<file path="config.mk">
export PLATFORM = ihp-sg13g2
export DESIGN_NAME = hazard_ctrl_flat
export DESIGN_NICKNAME = d
export VERILOG_FILES = /design/src/rtl/hazard_if.sv /design/src/rtl/hazard_ctrl.sv /design/src/flat_wrapper.sv
export SDC_FILE = /design/constraint.sdc
export NUM_CORES = 1
export LEC_CHECK = 0
export ABC_AREA = 1
export ABC_CLOCK_PERIOD_IN_PS = 850
export BUFFER_PORTS_ARGS = -buffer_cell sg13g2_buf_2
export CORE_MARGIN = 20
export CORE_UTILIZATION = 30
export DETAILED_ROUTE_END_ITERATION = 10
export PLACE_DENSITY_LB_ADDON = 0.08
export SYNTH_ARGS = -nofsm -noshare
export SYNTH_HDL_FRONTEND = slang
export SYNTH_SLANG_ARGS = --single-unit
</file>
<file path="constraint.sdc">
create_clock -name clk -period 0.85 [get_ports clk]
set_input_delay 0.1275 -clock clk [delete_from_list [all_inputs] [get_ports clk]]
set_output_delay 0.1275 -clock clk [all_outputs]
set_load 0.02 [all_outputs]
</file>
<file path="src/rtl/hazard_if.sv">
// Hazard-controller bundle: decode/EX/MEM/WB hazard inputs and pipeline control outputs.
interface hazard_if;
  logic [4:0] id_rs1;
  logic [4:0] id_rs2;
  logic       id_uses_rs1;
  logic       id_uses_rs2;
  logic       id_pause;
  logic       id_halt;
  logic [4:0] ex_rs1;
  logic [4:0] ex_rs2;
  logic [4:0] ex_rd;
  logic       ex_memtoreg;
  logic       ex_writesreg;
  logic       ex_redirect;
  logic [4:0] mem_rd;
  logic       mem_writesreg;
  logic [4:0] wb_rd;
  logic       wb_writesreg;
  logic       resume;
  logic       stall_f;
  logic       stall_d;
  logic       flush_d;
  logic       flush_e;
  logic [1:0] fwd_a;
  logic [1:0] fwd_b;
  logic       halted;

  // Pipeline side: supplies register-use info, consumes controls
  modport master (
    output id_rs1, id_rs2, id_uses_rs1, id_uses_rs2, id_pause, id_halt,
    output ex_rs1, ex_rs2, ex_rd, ex_memtoreg, ex_writesreg, ex_redirect,
    output mem_rd, mem_writesreg, wb_rd, wb_writesreg, resume,
    input  stall_f, stall_d, flush_d, flush_e, fwd_a, fwd_b, halted
  );

  // Controller side
  modport slave (
    input  id_rs1, id_rs2, id_uses_rs1, id_uses_rs2, id_pause, id_halt,
    input  ex_rs1, ex_rs2, ex_rd, ex_memtoreg, ex_writesreg, ex_redirect,
    input  mem_rd, mem_writesreg, wb_rd, wb_writesreg, resume,
    output stall_f, stall_d, flush_d, flush_e, fwd_a, fwd_b, halted
  );
endinterface

</file>
<file path="src/rtl/hazard_ctrl.sv">
// Pipeline hazard controller: load-use stall, redirect flush, operand forwarding,
// and the drain/halt sequence for ECALL/EBREAK/FENCE. Controls are combinational
// from inputs and registered state so they act in the same cycle as the hazard.
module hazard_ctrl #(
  parameter int unsigned DRAIN_CYCLES = 3
) (
  input logic     clk,
  input logic     rst_n,
  hazard_if.slave bus
);

  localparam int unsigned CNT_W = $clog2(DRAIN_CYCLES + 1);

  typedef enum logic [1:0] {
    ST_RUN   = 2'd0,
    ST_DRAIN = 2'd1,
    ST_HALT  = 2'd2
  } state_e;

  state_e           state_q, state_d;
  logic [CNT_W-1:0] cnt_q, cnt_d;
  logic             halt_pend_q, halt_pend_d;
  logic             skip_q, skip_d;

  logic             lu_c;
  logic             pz_c;
  logic             hold_c;
  logic             flush_d_c;
  logic             flush_e_c;
  logic             halted_c;

  // Forwarding source for one EX operand; MEM is younger so it wins, x0 never forwards
  function automatic logic [1:0] fwd_sel(input logic [4:0] rs,
                                         input logic [4:0] mem_rd, input logic mem_wr,
                                         input logic [4:0] wb_rd,  input logic wb_wr);
    logic [1:0] sel;
    sel = 2'b00;
    if (mem_wr && (mem_rd != 5'd0) && (mem_rd == rs))
      sel = 2'b10;
    else if (wb_wr && (wb_rd != 5'd0) && (wb_rd == rs))
      sel = 2'b01;
    return sel;
  endfunction

  // Hazard terms seen by the RUN state
  always_comb begin
    lu_c = bus.ex_memtoreg && bus.ex_writesreg && (bus.ex_rd != 5'd0) &&
           ((bus.id_uses_rs1 && (bus.id_rs1 == bus.ex_rd)) ||
            (bus.id_uses_rs2 && (bus.id_rs2 == bus.ex_rd)));
    pz_c = bus.id_pause && !skip_q;
  end

  // Next-state and control decode
  always_comb begin
    state_d     = state_q;
    cnt_d       = cnt_q;
    halt_pend_d = halt_pend_q;
    skip_d      = skip_q;
    hold_c      = 1'b0;
    flush_d_c   = 1'b0;
    flush_e_c   = 1'b0;
    halted_c    = 1'b0;

    unique case (state_q)
      ST_RUN: begin
        if (bus.ex_redirect) begin
          // Redirect squashes the wrong-path ID instruction, so lu/pz are moot
          flush_d_c = 1'b1;
          flush_e_c = 1'b1;
        end else if (lu_c) begin
          hold_c    = 1'b1;
          flush_e_c = 1'b1;
        end else if (pz_c) begin
          hold_c      = 1'b1;
          flush_e_c   = 1'b1;
          state_d     = ST_DRAIN;
          cnt_d       = CNT_W'(DRAIN_CYCLES - 1);
          halt_pend_d = bus.id_halt;
        end
        // Pausing instruction has left ID once stall_d drops
        if (!hold_c) skip_d = 1'b0;
      end

      ST_DRAIN: begin
        hold_c    = 1'b1;
        flush_e_c = 1'b1;
        if (cnt_q == '0) begin
          if (halt_pend_q) begin
            state_d = ST_HALT;
          end else begin
            state_d = ST_RUN;
            skip_d  = 1'b1;
          end
        end else begin
          cnt_d = cnt_q - CNT_W'(1);
        end
      end

      ST_HALT: begin
        hold_c    = 1'b1;
        flush_e_c = 1'b1;
        halted_c  = 1'b1;
        if (bus.resume) begin
          state_d = ST_RUN;
          skip_d  = 1'b1;
        end
      end

      default: begin
        state_d = ST_RUN;
      end
    endcase
  end

  // State register
  always_ff @(posedge clk or negedge rst_n) begin
    if (!rst_n) begin
      state_q     <= ST_RUN;
      cnt_q       <= '0;
      halt_pend_q <= 1'b0;
      skip_q      <= 1'b0;
    end else begin
      state_q     <= state_d;
      cnt_q       <= cnt_d;
      halt_pend_q <= halt_pend_d;
      skip_q      <= skip_d;
    end
  end

  assign bus.stall_f = hold_c;
  assign bus.stall_d = hold_c;
  assign bus.flush_d = flush_d_c;
  assign bus.flush_e = flush_e_c;
  assign bus.halted  = halted_c;
  assign bus.fwd_a   = fwd_sel(bus.ex_rs1, bus.mem_rd, bus.mem_writesreg,
                               bus.wb_rd, bus.wb_writesreg);
  assign bus.fwd_b   = fwd_sel(bus.ex_rs2, bus.mem_rd, bus.mem_writesreg,
                               bus.wb_rd, bus.wb_writesreg);

endmodule

</file>
<file path="src/flat_wrapper.sv">
// flat-port wrapper written by rule: the top's interface ports become plain ports
module hazard_ctrl_flat 
#(
  parameter int unsigned DRAIN_CYCLES = 3
)
  (clk, rst_n, bus_id_rs1, bus_id_rs2, bus_id_uses_rs1, bus_id_uses_rs2, bus_id_pause, bus_id_halt, bus_ex_rs1, bus_ex_rs2, bus_ex_rd, bus_ex_memtoreg, bus_ex_writesreg, bus_ex_redirect, bus_mem_rd, bus_mem_writesreg, bus_wb_rd, bus_wb_writesreg, bus_resume, bus_stall_f, bus_stall_d, bus_flush_d, bus_flush_e, bus_fwd_a, bus_fwd_b, bus_halted);
  hazard_if bus_i ();
  input logic clk;
  input logic rst_n;
  input wire logic [$bits(bus_i.id_rs1)-1:0] bus_id_rs1;
  input wire logic [$bits(bus_i.id_rs2)-1:0] bus_id_rs2;
  input wire logic [$bits(bus_i.id_uses_rs1)-1:0] bus_id_uses_rs1;
  input wire logic [$bits(bus_i.id_uses_rs2)-1:0] bus_id_uses_rs2;
  input wire logic [$bits(bus_i.id_pause)-1:0] bus_id_pause;
  input wire logic [$bits(bus_i.id_halt)-1:0] bus_id_halt;
  input wire logic [$bits(bus_i.ex_rs1)-1:0] bus_ex_rs1;
  input wire logic [$bits(bus_i.ex_rs2)-1:0] bus_ex_rs2;
  input wire logic [$bits(bus_i.ex_rd)-1:0] bus_ex_rd;
  input wire logic [$bits(bus_i.ex_memtoreg)-1:0] bus_ex_memtoreg;
  input wire logic [$bits(bus_i.ex_writesreg)-1:0] bus_ex_writesreg;
  input wire logic [$bits(bus_i.ex_redirect)-1:0] bus_ex_redirect;
  input wire logic [$bits(bus_i.mem_rd)-1:0] bus_mem_rd;
  input wire logic [$bits(bus_i.mem_writesreg)-1:0] bus_mem_writesreg;
  input wire logic [$bits(bus_i.wb_rd)-1:0] bus_wb_rd;
  input wire logic [$bits(bus_i.wb_writesreg)-1:0] bus_wb_writesreg;
  input wire logic [$bits(bus_i.resume)-1:0] bus_resume;
  output wire logic [$bits(bus_i.stall_f)-1:0] bus_stall_f;
  output wire logic [$bits(bus_i.stall_d)-1:0] bus_stall_d;
  output wire logic [$bits(bus_i.flush_d)-1:0] bus_flush_d;
  output wire logic [$bits(bus_i.flush_e)-1:0] bus_flush_e;
  output wire logic [$bits(bus_i.fwd_a)-1:0] bus_fwd_a;
  output wire logic [$bits(bus_i.fwd_b)-1:0] bus_fwd_b;
  output wire logic [$bits(bus_i.halted)-1:0] bus_halted;
  assign bus_i.id_rs1 = bus_id_rs1;
  assign bus_i.id_rs2 = bus_id_rs2;
  assign bus_i.id_uses_rs1 = bus_id_uses_rs1;
  assign bus_i.id_uses_rs2 = bus_id_uses_rs2;
  assign bus_i.id_pause = bus_id_pause;
  assign bus_i.id_halt = bus_id_halt;
  assign bus_i.ex_rs1 = bus_ex_rs1;
  assign bus_i.ex_rs2 = bus_ex_rs2;
  assign bus_i.ex_rd = bus_ex_rd;
  assign bus_i.ex_memtoreg = bus_ex_memtoreg;
  assign bus_i.ex_writesreg = bus_ex_writesreg;
  assign bus_i.ex_redirect = bus_ex_redirect;
  assign bus_i.mem_rd = bus_mem_rd;
  assign bus_i.mem_writesreg = bus_mem_writesreg;
  assign bus_i.wb_rd = bus_wb_rd;
  assign bus_i.wb_writesreg = bus_wb_writesreg;
  assign bus_i.resume = bus_resume;
  assign bus_stall_f = bus_i.stall_f;
  assign bus_stall_d = bus_i.stall_d;
  assign bus_flush_d = bus_i.flush_d;
  assign bus_flush_e = bus_i.flush_e;
  assign bus_fwd_a = bus_i.fwd_a;
  assign bus_fwd_b = bus_i.fwd_b;
  assign bus_halted = bus_i.halted;
  hazard_ctrl #(.DRAIN_CYCLES(DRAIN_CYCLES)) u_core (.clk(clk), .rst_n(rst_n), .bus(bus_i));
endmodule
</file>
==> results of run 1 <==
-- cells in the mapped netlist (all sizes together) --
| cell type | number |
|---|---|
| nand2 | 29 |
| inv | 15 |
| nand2b | 3 |
| or4 | 1 |
| and3 | 1 |
| o21ai | 5 |
| nor2b | 4 |
| xnor2 | 9 |
| nor3 | 4 |
| nand3 | 7 |
| nor2 | 19 |
| nand3b | 1 |
| nor4 | 3 |
| dfrbpq | 6 |
| a21oi | 3 |
| nand4 | 2 |
| xor2 | 15 |
| buf | 1 |
-- worst max path at each step --
stage                 startpoint           to  slack [ns]  cells after the start
2_1_floorplan      bus_id_rs1[0]  bus_stall_f       -0.04                      9
3_3_place_gp        bus_ex_rd[2]  bus_stall_f       -0.14                     10
3_5_place_dp        bus_ex_rd[2]  bus_stall_d       -0.14                     10
4_1_cts        u_core.state_q[0]  bus_flush_e       -0.11                      7
5_1_grt        u_core.state_q[1]  bus_flush_e       -0.16                      7
6_report       u_core.state_q[0]  bus_flush_e        -0.1                      7
-- timing repair --
| item | in CTS | in global routing |
|---|---|---|
| pin swaps | 11 | 18 |
| resized for setup | 24 | 25 |
| setup buffers | 5 | 6 |
| setup endpoints to repair | 9 | 15 |
-- power by group --
| group | internal [W] | switching, W |
|---|---|---|
| registers | 0.000553 | 0.0000574 |
| logic | 0.000485 | 0.000471 |
| clock network | 0.000128 | 0.0000683 |
-- logic make-up after synthesis --
logic type | Yosys count | share of synthesized area [%]
and+or+nand+nor | 74 | 44.3
AOI/OAI and AO/OA | 8 | 4.94
buffers and inverters | 16 | 7.05
xor gates and xnor gates | 24 | 23.7
DFF | 6 | 20.0
-- metal layers --
metal / GRT usage (%) / vias up / part of all wire (%)
Metal1: - / 582 / -
Metal2: 13.9 / 442 / 59
Metal3: 7.39 / 6 / 40
Metal4: 0 / 0 / 0.28
Metal5: 0 / - / 0
-- cells in the final DEF, fill, tap and decap left out, types with 4 or more instances in the layout --
master / instances
buf_2: 49
buf_1: 19
nand2_2: 17
xor2_1: 15
nand2_1: 12
nor2_2: 10
xnor2_1: 9
nor2_1: 9
buf_8: 9
nand3_1: 7
inv_2: 7
inv_1: 6
o21ai_1: 5
buf_16: 5
dfrbpq_1: 4
-- worst register-to-register path, stage by stage, from the launching register on --
cell      delay (ns)
dfrbpq_2        0.19
nor2_2          0.07
inv_2           0.04
nor2_2          0.06
buf_1           0.08
nand3_1         0.16
nand2_2         0.08
nor2_2          0.05
nor2_2          0.04
-- stage by stage --
step / hold WS, ns / power, W / util (%) / TNS (ns)
6_report: 0.154 / 0.00176 / 58.9 / -0.512
5_1_grt: 0.169 / 0.00189 / 58.9 / -1.19
4_1_cts: 0.163 / 0.00169 / 54.3 / -0.636
3_5_place_dp: 0.304 / 0.00140 / 48.0 / -1.30
3_3_place_gp: 0.282 / 0.00138 / 48.0 / -1.16
2_1_floorplan: 0.225 / 0.00107 / - / -0.0461
-- sequential cells by signal, indices dropped and copies added (netlist names) --
| signal | flops |
|---|---|
| u_core.cnt_q | 2 |
| u_core.state_q | 2 |
| u_core.halt_pend_q | 1 |
| u_core.skip_q | 1 |
-- final cells by class --
cell class | count | area, sq um | share of cell area, %
clock buffers | 3 | 43.5 | 1.65
repair buffers | 82 | 1020 | 38.7
flip-flops and latches | 6 | 298 | 11.3
inverters | 15 | 105 | 3.99
multi-input cells | 106 | 1170 | 44.3
==> flow_summary.ini, run 1 <==
[grt]
grt_pass1_wl_um = 6800
grt_pass1_vias = 1080
antenna_found_initial = 0
grt_max_degree = 7
gr-usage-all-layers_pct = 5.12
grt-ovfl-total = 0

[synthesis]
ys_seq_area_share_pct = 20.0
syn_area_per_cell_sq_um = 11.5
synth_warnings = 1
yosysTopAreaCellShare_pct = 20.0
syn-cell-area_sq_um = 1470
synth-seq-cells = 6
postSynthCellCount = 128
synth_nets = 175
synthDistinctLibCells = 23
yosys.area.top_type = dfrbpq_1
ys_top_cells_by_area = dfrbpq_1, xor2_1, nand2_1

[worst_setup_path]
reg2reg_depth = 8
crit_buf_inv = 3
critPathKind = flip-flop to output pin
crit_chain = nor2_2 > inv_2 > nor2_2 > buf_2 > nor2b_2 > nor2_1 > buf_2
cp-start-kind = flip-flop
ff2ff_setup_slack_ns = -0.03
max_stage_delay_ns = 0.19
worstPathArrival_ns = 0.82
rr_startpoint = u_core.state_q[0]
cp-end-kind = output pin
r2r-end = u_core.cnt_q[1]
cp.required_ns = 0.72
crit_fanout = 3
cpMaxStageDelayCell = dfrbpq_2
cp_top_family = simple AND/OR/NAND/NOR gates

[cts]
cts_buffers = 3
clock_latency_ns = 0.16
clock-sinks = 6
clk_pin_slew_ns = 0.03
cts_tree = built
clockRootBuffer = buf_4
clockBufferDepth = 2
cts-htree-levels = 1
cts_hold_buffers = 0

[min_path]
holdCritStartpoint = bus_id_halt
hold_end = u_core.halt_pend_q
hold_depth = 3
holdCritPathClass = input pin to flip-flop

[floorplanning]
dieArea_sq_um = 12100
die_width_um = 110
coreArea_sq_um = 4470
nWellTaps = 0
fp.dieH_um = 110
rows = 17
io_pins = 56
initial_core_util_pct = 32.8

[sta]
slew_viol_final = 0
setup_violations = 11
tightest_slew_ns = 0.166
setup_ws_ns = -0.0999
max_freq_mhz = 1050
fin_crit_ns = 0.950
drv_fanout = 0
hold_violations = 0
relSlewSlack_pct = 93.4
period_share_pct = 112
skew_ns = 0.00125
rsz0062_at_grt = yes

[route]
metal3_length_um = 1850
detail_route.first_pass.iterations = 4
dr_wl_metal4_um = 13
drt-total-wl_um = 4590
route.detailed.drc = 0
viasPerCell = 4.86
wl_per_cell_um = 21.7
drt-initial-drc-count = 46
num_vias = 1030
ant_nets = 0
wl_metal2_um = 2730

[power_and_ir_drop]
pwr_density_cell_nw_per_um2 = 669
ir_drop_v = 0.0142
total_leakage_power_nw = 138

[finish]
drive_above_1_share_pct = 51.4
final_area_sq_um = 2640
fillers = 255
final_nets = 261
layout.cells.non_filler = 212
antennaDiodeCount = 0
area_delta_synth_final_pct = 79.6

[placement]
gp_congestion = 0.568
dp_cells = 202
portBuffers = 55
placed_cell_area_sq_um = 2150
dp_hpwl_um = 3830
pre_cts_slack_ns = -0.144

[flow_run]
cap_violations = 0

[status]
status = finished, violations left
violations = setup timing
(Power assumes the default switching activity.)
==> inputs of run 2 (changes only) <==
Settings changed: REMOVE_ABC_BUFFERS set to 1.
==> run 2 against run 1 <==
Count of clock-buffer cells in the layout stayed put. Largest power group unchanged. Critical path type is now input pin to output pin. Largest cell class unchanged. Register-to-register slack better by 0.02 ns. Sequential power is 0.7% lower. The flow still finishes with violations (setup timing).
==> flow_summary.ini, run 2 (same netlist as run 1, synthesis figures left out) <==
[floorplanning]
initial_core_util_pct = 32.8
dieArea_sq_um = 12100
rows = 17
fp.dieH_um = 110
nWellTaps = 0
coreArea_sq_um = 4470
die_width_um = 110
io_pins = 56

[finish]
drive_above_1_share_pct = 44.0
final_nets = 258
antennaDiodeCount = 0
final_cell_mix = buf_2, nand2_1, buf_1, xor2_1, nor2_1
top_regs = u_core.cnt_q x2, u_core.state_q x2
layout.cells.non_filler = 209
fillers = 278
final_common_cell = buf_2
area_delta_synth_final_pct = 69.5

[cts]
clockBufferDepth = 2
clk_pin_slew_ns = 0.03
cts_hold_buffers = 0
clockRootBuffer = buf_4
clock_latency_ns = 0.16
cts_buffers = 3
cts-htree-levels = 1
clock-sinks = 6
cts_tree = built

[sta]
drv_fanout = 0
setup_ws_ns = -0.119
timing.hold.ws_ns = 0.145
tightest_slew_ns = 0.178
slew_viol_final = 0
hold_violations = 0
fin_crit_ns = 0.969
setup_violations = 11
period_share_pct = 114
relSlewSlack_pct = 92.9
max_freq_mhz = 1030
rsz0062_at_grt = yes
skew_ns = 0.00216

[worst_setup_path]
cpMaxStageDelayCell = buf_2
r2r-end = u_core.cnt_q[0]
crit_buf_inv = 3
critPathKind = input pin to output pin
ff2ff_setup_slack_ns = -0.01
cp-start-kind = input pin
cp.required_ns = 0.72
cp-end-kind = output pin
cp_top_family = simple AND/OR/NAND/NOR gates
max_stage_delay_ns = 0.11
rr_startpoint = u_core.state_q[1]
crit_chain = buf_2 > inv_2 > nand2_1 > nand2_1 > nor2_1 > nand3_1 > nand2_1 > nand2_2 > nand2_2 > nand2_2 > nand2b_1 > buf_2
worstPathArrival_ns = 0.84
reg2reg_depth = 9
crit_fanout = 2

[min_path]
holdCritPathClass = input pin to flip-flop
hold_end = u_core.halt_pend_q
hold_depth = 3
holdCritStartpoint = bus_id_halt

[status]
violations = setup timing
status = finished, violations left

[grt]
grt-ovfl-total = 0
gr-usage-all-layers_pct = 4.95
grt_pass1_vias = 1095
grt_pass1_wl_um = 6690
antenna_found_initial = 0
grt_max_degree = 7

[placement]
dp_cells = 200
portBuffers = 55
dp_hpwl_um = 3650
gp_congestion = 0.567

[power_and_ir_drop]
total_leakage_power_nw = 142
pwr_density_cell_nw_per_um2 = 702
ir_drop_v = 0.00877

[route]
drt-total-wl_um = 4440
metal3_length_um = 1910
drt-initial-drc-count = 34
num_vias = 1004
route.detailed.drc = 0
wl_per_cell_um = 21.2
dr_wl_metal4_um = 47
viasPerCell = 4.80
wl_metal2_um = 2480
ant_nets = 0
detail_route.first_pass.iterations = 4

[flow_run]
cap_violations = 0
run 2: cell types whose count changed in the layout (fill, tap and decap cells not counted), sizes merged:
cell | before | now
buf | 85 | 82
run 2: timing repair:
action                     4_1_cts  5_1_grt
setup endpoints to repair       10       14
gates resized for setup         22        9
pin swaps                        7        3
setup buffers                    8        2
run 2: worst max-delay path by stage:
| stage | start | end | slack [ns] | cells after the start |
|---|---|---|---|---|
| after global routing | bus_id_rs2[4] | bus_stall_d | -0.20 | 12 |
| after floorplan | bus_mem_rd[4] | bus_fwd_a[0] | -0.14 | 4 |
| after detailed placement | bus_ex_rd[1] | bus_stall_d | -0.16 | 12 |
| after global placement | bus_ex_rd[1] | u_core.cnt_q[1] | -0.16 | 13 |
| final | bus_id_rs1[1] | bus_stall_d | -0.12 | 12 |
| after CTS | u_core.state_q[1] | bus_flush_e | -0.1 | 7 |
run 2: layout make-up:
type                            count  area (sq um)  area share, %
Clock buffer                        3          43.5           1.75
Inverter                           15          98.0           3.94
Multi-Input combinational cell    106          1120           45.1
Sequential cell                     6           298           12.0
Timing Repair Buffer               79           927           37.3
run 2: metal layers:
layer   vias up  part of all wire (%)  global-route usage, %
Metal2      421                    56                   12.2
Metal4        0                   1.1                      0
Metal3       10                    43                   8.15
Metal5        -                     0                      0
Metal1      573                     -                      -
run 2: per-stage QoR:
stage	instance area (sq um)	utilization (%)	worst slack [ns]	TNS, ns	total power (W)
floorplan	1460	-	-0.137	-0.275	0.00104
global placement	2100	46.9	-0.158	-1.22	0.00138
detailed placement	2100	46.9	-0.158	-1.25	0.00139
CTS	2400	53.5	-0.0988	-0.549	0.00170
global route	2490	55.6	-0.204	-1.47	0.00187
finish	2490	55.6	-0.119	-0.637	0.00175
run 2: tightest hold or removal path, stage by stage:
cell     delay [ns]
buf_2          0.06
inv_1          0.03
o21ai_1        0.05
run 2: report_power, final:
group          total, W  switching (W)  internal (W)
sequential     0.000607      0.0000532      0.000553
clock          0.000199      0.0000704      0.000129
combinational  0.000941       0.000458      0.000483
==> inputs of run 3 (changes only) <==
Settings changed: SKIP_LAST_GASP set to 1.
==> run 3 against run 2 <==
The run still ends with setup timing unresolved. Global-route usage is the same. Final cell count is the same. First-iteration DRC count unchanged. Worst hold slack hardly changed. Register-to-register slack hardly changed. Sequential power about the same. Sequential share of layout area hardly changed. Clock skew stayed put. Sequential cell count is the same. Via count stayed put.
==> flow_summary.ini, run 3 (same netlist as run 1, synthesis figures left out) <==
[grt]
antenna_found_initial = 0
grt-ovfl-total = 0
grt_pass1_wl_um = 6690
grt_pass1_vias = 1095
gr-usage-all-layers_pct = 4.95
grt_max_degree = 7

[sta]
skew_ns = 0.00216
relSlewSlack_pct = 92.9
setup_violations = 11
drv_fanout = 0
tightest_slew_ns = 0.178
fin_crit_ns = 0.969
slew_viol_final = 0
hold_violations = 0
rsz0062_at_grt = yes
max_freq_mhz = 1030
period_share_pct = 114
setup_ws_ns = -0.119

[worst_setup_path]
worstPathArrival_ns = 0.84
cp-end-kind = output pin
rr_startpoint = u_core.state_q[0]
crit_fanout = 2
reg2reg_depth = 8
cp-start-kind = input pin
critical_path.endpoint = bus_stall_d
cp-startpoint = bus_id_rs1[1]
critPathKind = input pin to output pin
r2r-end = u_core.cnt_q[0]
ff2ff_setup_slack_ns = -0.01
cp.required_ns = 0.72

[finish]
drive_above_1_share_pct = 43.5
final_common_cell = buf_2
final_cell_mix = buf_2, nand2_1, buf_1, xor2_1, nor2_1
top_regs = u_core.cnt_q x2, u_core.state_q x2
fillers = 279
final_area_sq_um = 2480
antennaDiodeCount = 0
ff_latch_area_sq_um = 298
final_nets = 258
area_delta_synth_final_pct = 69.2
multiInputGateArea_sq_um = 1120

[cts]
cts_tree = built
cts_hold_buffers = 0
clk_pin_slew_ns = 0.03
clockRootBuffer = buf_4
clock_latency_ns = 0.16
clock-sinks = 6
cts_buffers = 3
clockBufferDepth = 2
cts-htree-levels = 1

[floorplanning]
dieArea_sq_um = 12100
die_width_um = 110
rows = 17
fp.dieH_um = 110
initial_core_util_pct = 32.8
coreArea_sq_um = 4470
nWellTaps = 0
io_pins = 56

[status]
status = finished, violations left
violations = setup timing

[route]
drt-initial-drc-count = 34
detail_route.first_pass.iterations = 4
num_vias = 1004
metal3_length_um = 1910
route.detailed.drc = 0
dr_wl_metal4_um = 47
drt-total-wl_um = 4440
wl_metal2_um = 2480
ant_nets = 0
wl_per_cell_um = 21.2
viasPerCell = 4.80

[placement]
placed_cell_area_sq_um = 2100
dp_hpwl_um = 3650
pre_cts_slack_ns = -0.158
gp_congestion = 0.567
portBuffers = 55

[power_and_ir_drop]
finalPower_w = 0.00174
total_leakage_power_nw = 142
ir_drop_v = 0.00877
pwr_density_cell_nw_per_um2 = 701

[flow_run]
cap_violations = 0

[min_path]
holdCritPathClass = input pin to flip-flop
==> run 3: cell types whose count changed in the layout (fill, tap and decap cells not counted) <==
cell     change
nand2_2      -1
nand2_1      +1
==> run 3: repair_timing <==
item	CTS	global route
gates cloned	0	0
setup buffers	8	2
endpoints found under the setup margin	10	14
pin swaps	7	3
gates resized for setup	22	8
==> run 3: worst min path at each step <==
stage	from	endpoint	slack [ns]	cells past startpoint
2_1_floorplan	rst_n	u_core.cnt_q[0]	0.22	0
3_3_place_gp	u_core.skip_q	u_core.skip_q	0.28	2
3_5_place_dp	u_core.skip_q	u_core.skip_q	0.28	2
4_1_cts	bus_id_halt	u_core.halt_pend_q	0.15	3
5_1_grt	bus_id_halt	u_core.halt_pend_q	0.16	3
6_report	bus_id_halt	u_core.halt_pend_q	0.15	3
==> run 3: layout make-up <==
cell class              count  share of cell area [%]
repair buffers             79                    37.3
inverters                  15                    3.94
flip-flops and latches      6                    12.0
multi-input cells         106                    45.0
clock buffers               3                    1.75
==> run 3: layer usage <==
layer   part of all wire, %  GRT usage (%)
Metal5                    0              0
Metal2                   56           12.2
Metal3                   43           8.15
Metal4                  1.1              0
==> run 3: worst max-delay path: stages <==
cell and delay (ns):
buf_2 0.07, inv_2 0.02, nand2_1 0.04, nand2_1 0.05, nor2_1 0.07, nand3_1 0.08, nand2_1 0.05, nand2_2 0.06
nand2_2 0.05, nand2_2 0.05, nand2b_1 0.06, buf_2 0.11
==> run 3: where the power goes <==
group	internal (W)	total [W]	switching [W]
Clock	0.000129	0.000199	0.0000704
Sequential	0.000553	0.000604	0.0000511
Combinational	0.000480	0.000937	0.000457
Total	0.00116	0.00174	0.000578
==> run 3: through the flow <==
stage / hold slack, ns / util [%] / setup TNS [ns] / instances
2_1_floorplan: 0.225 / - / -0.275 / 127
3_3_place_gp: 0.280 / 46.9 / -1.22 / 200
3_5_place_dp: 0.282 / 46.9 / -1.25 / 200
4_1_cts: 0.145 / 53.5 / -0.549 / 209
5_1_grt: 0.163 / 55.5 / -1.47 / 209
6_report: 0.145 / 55.5 / -0.628 / 209
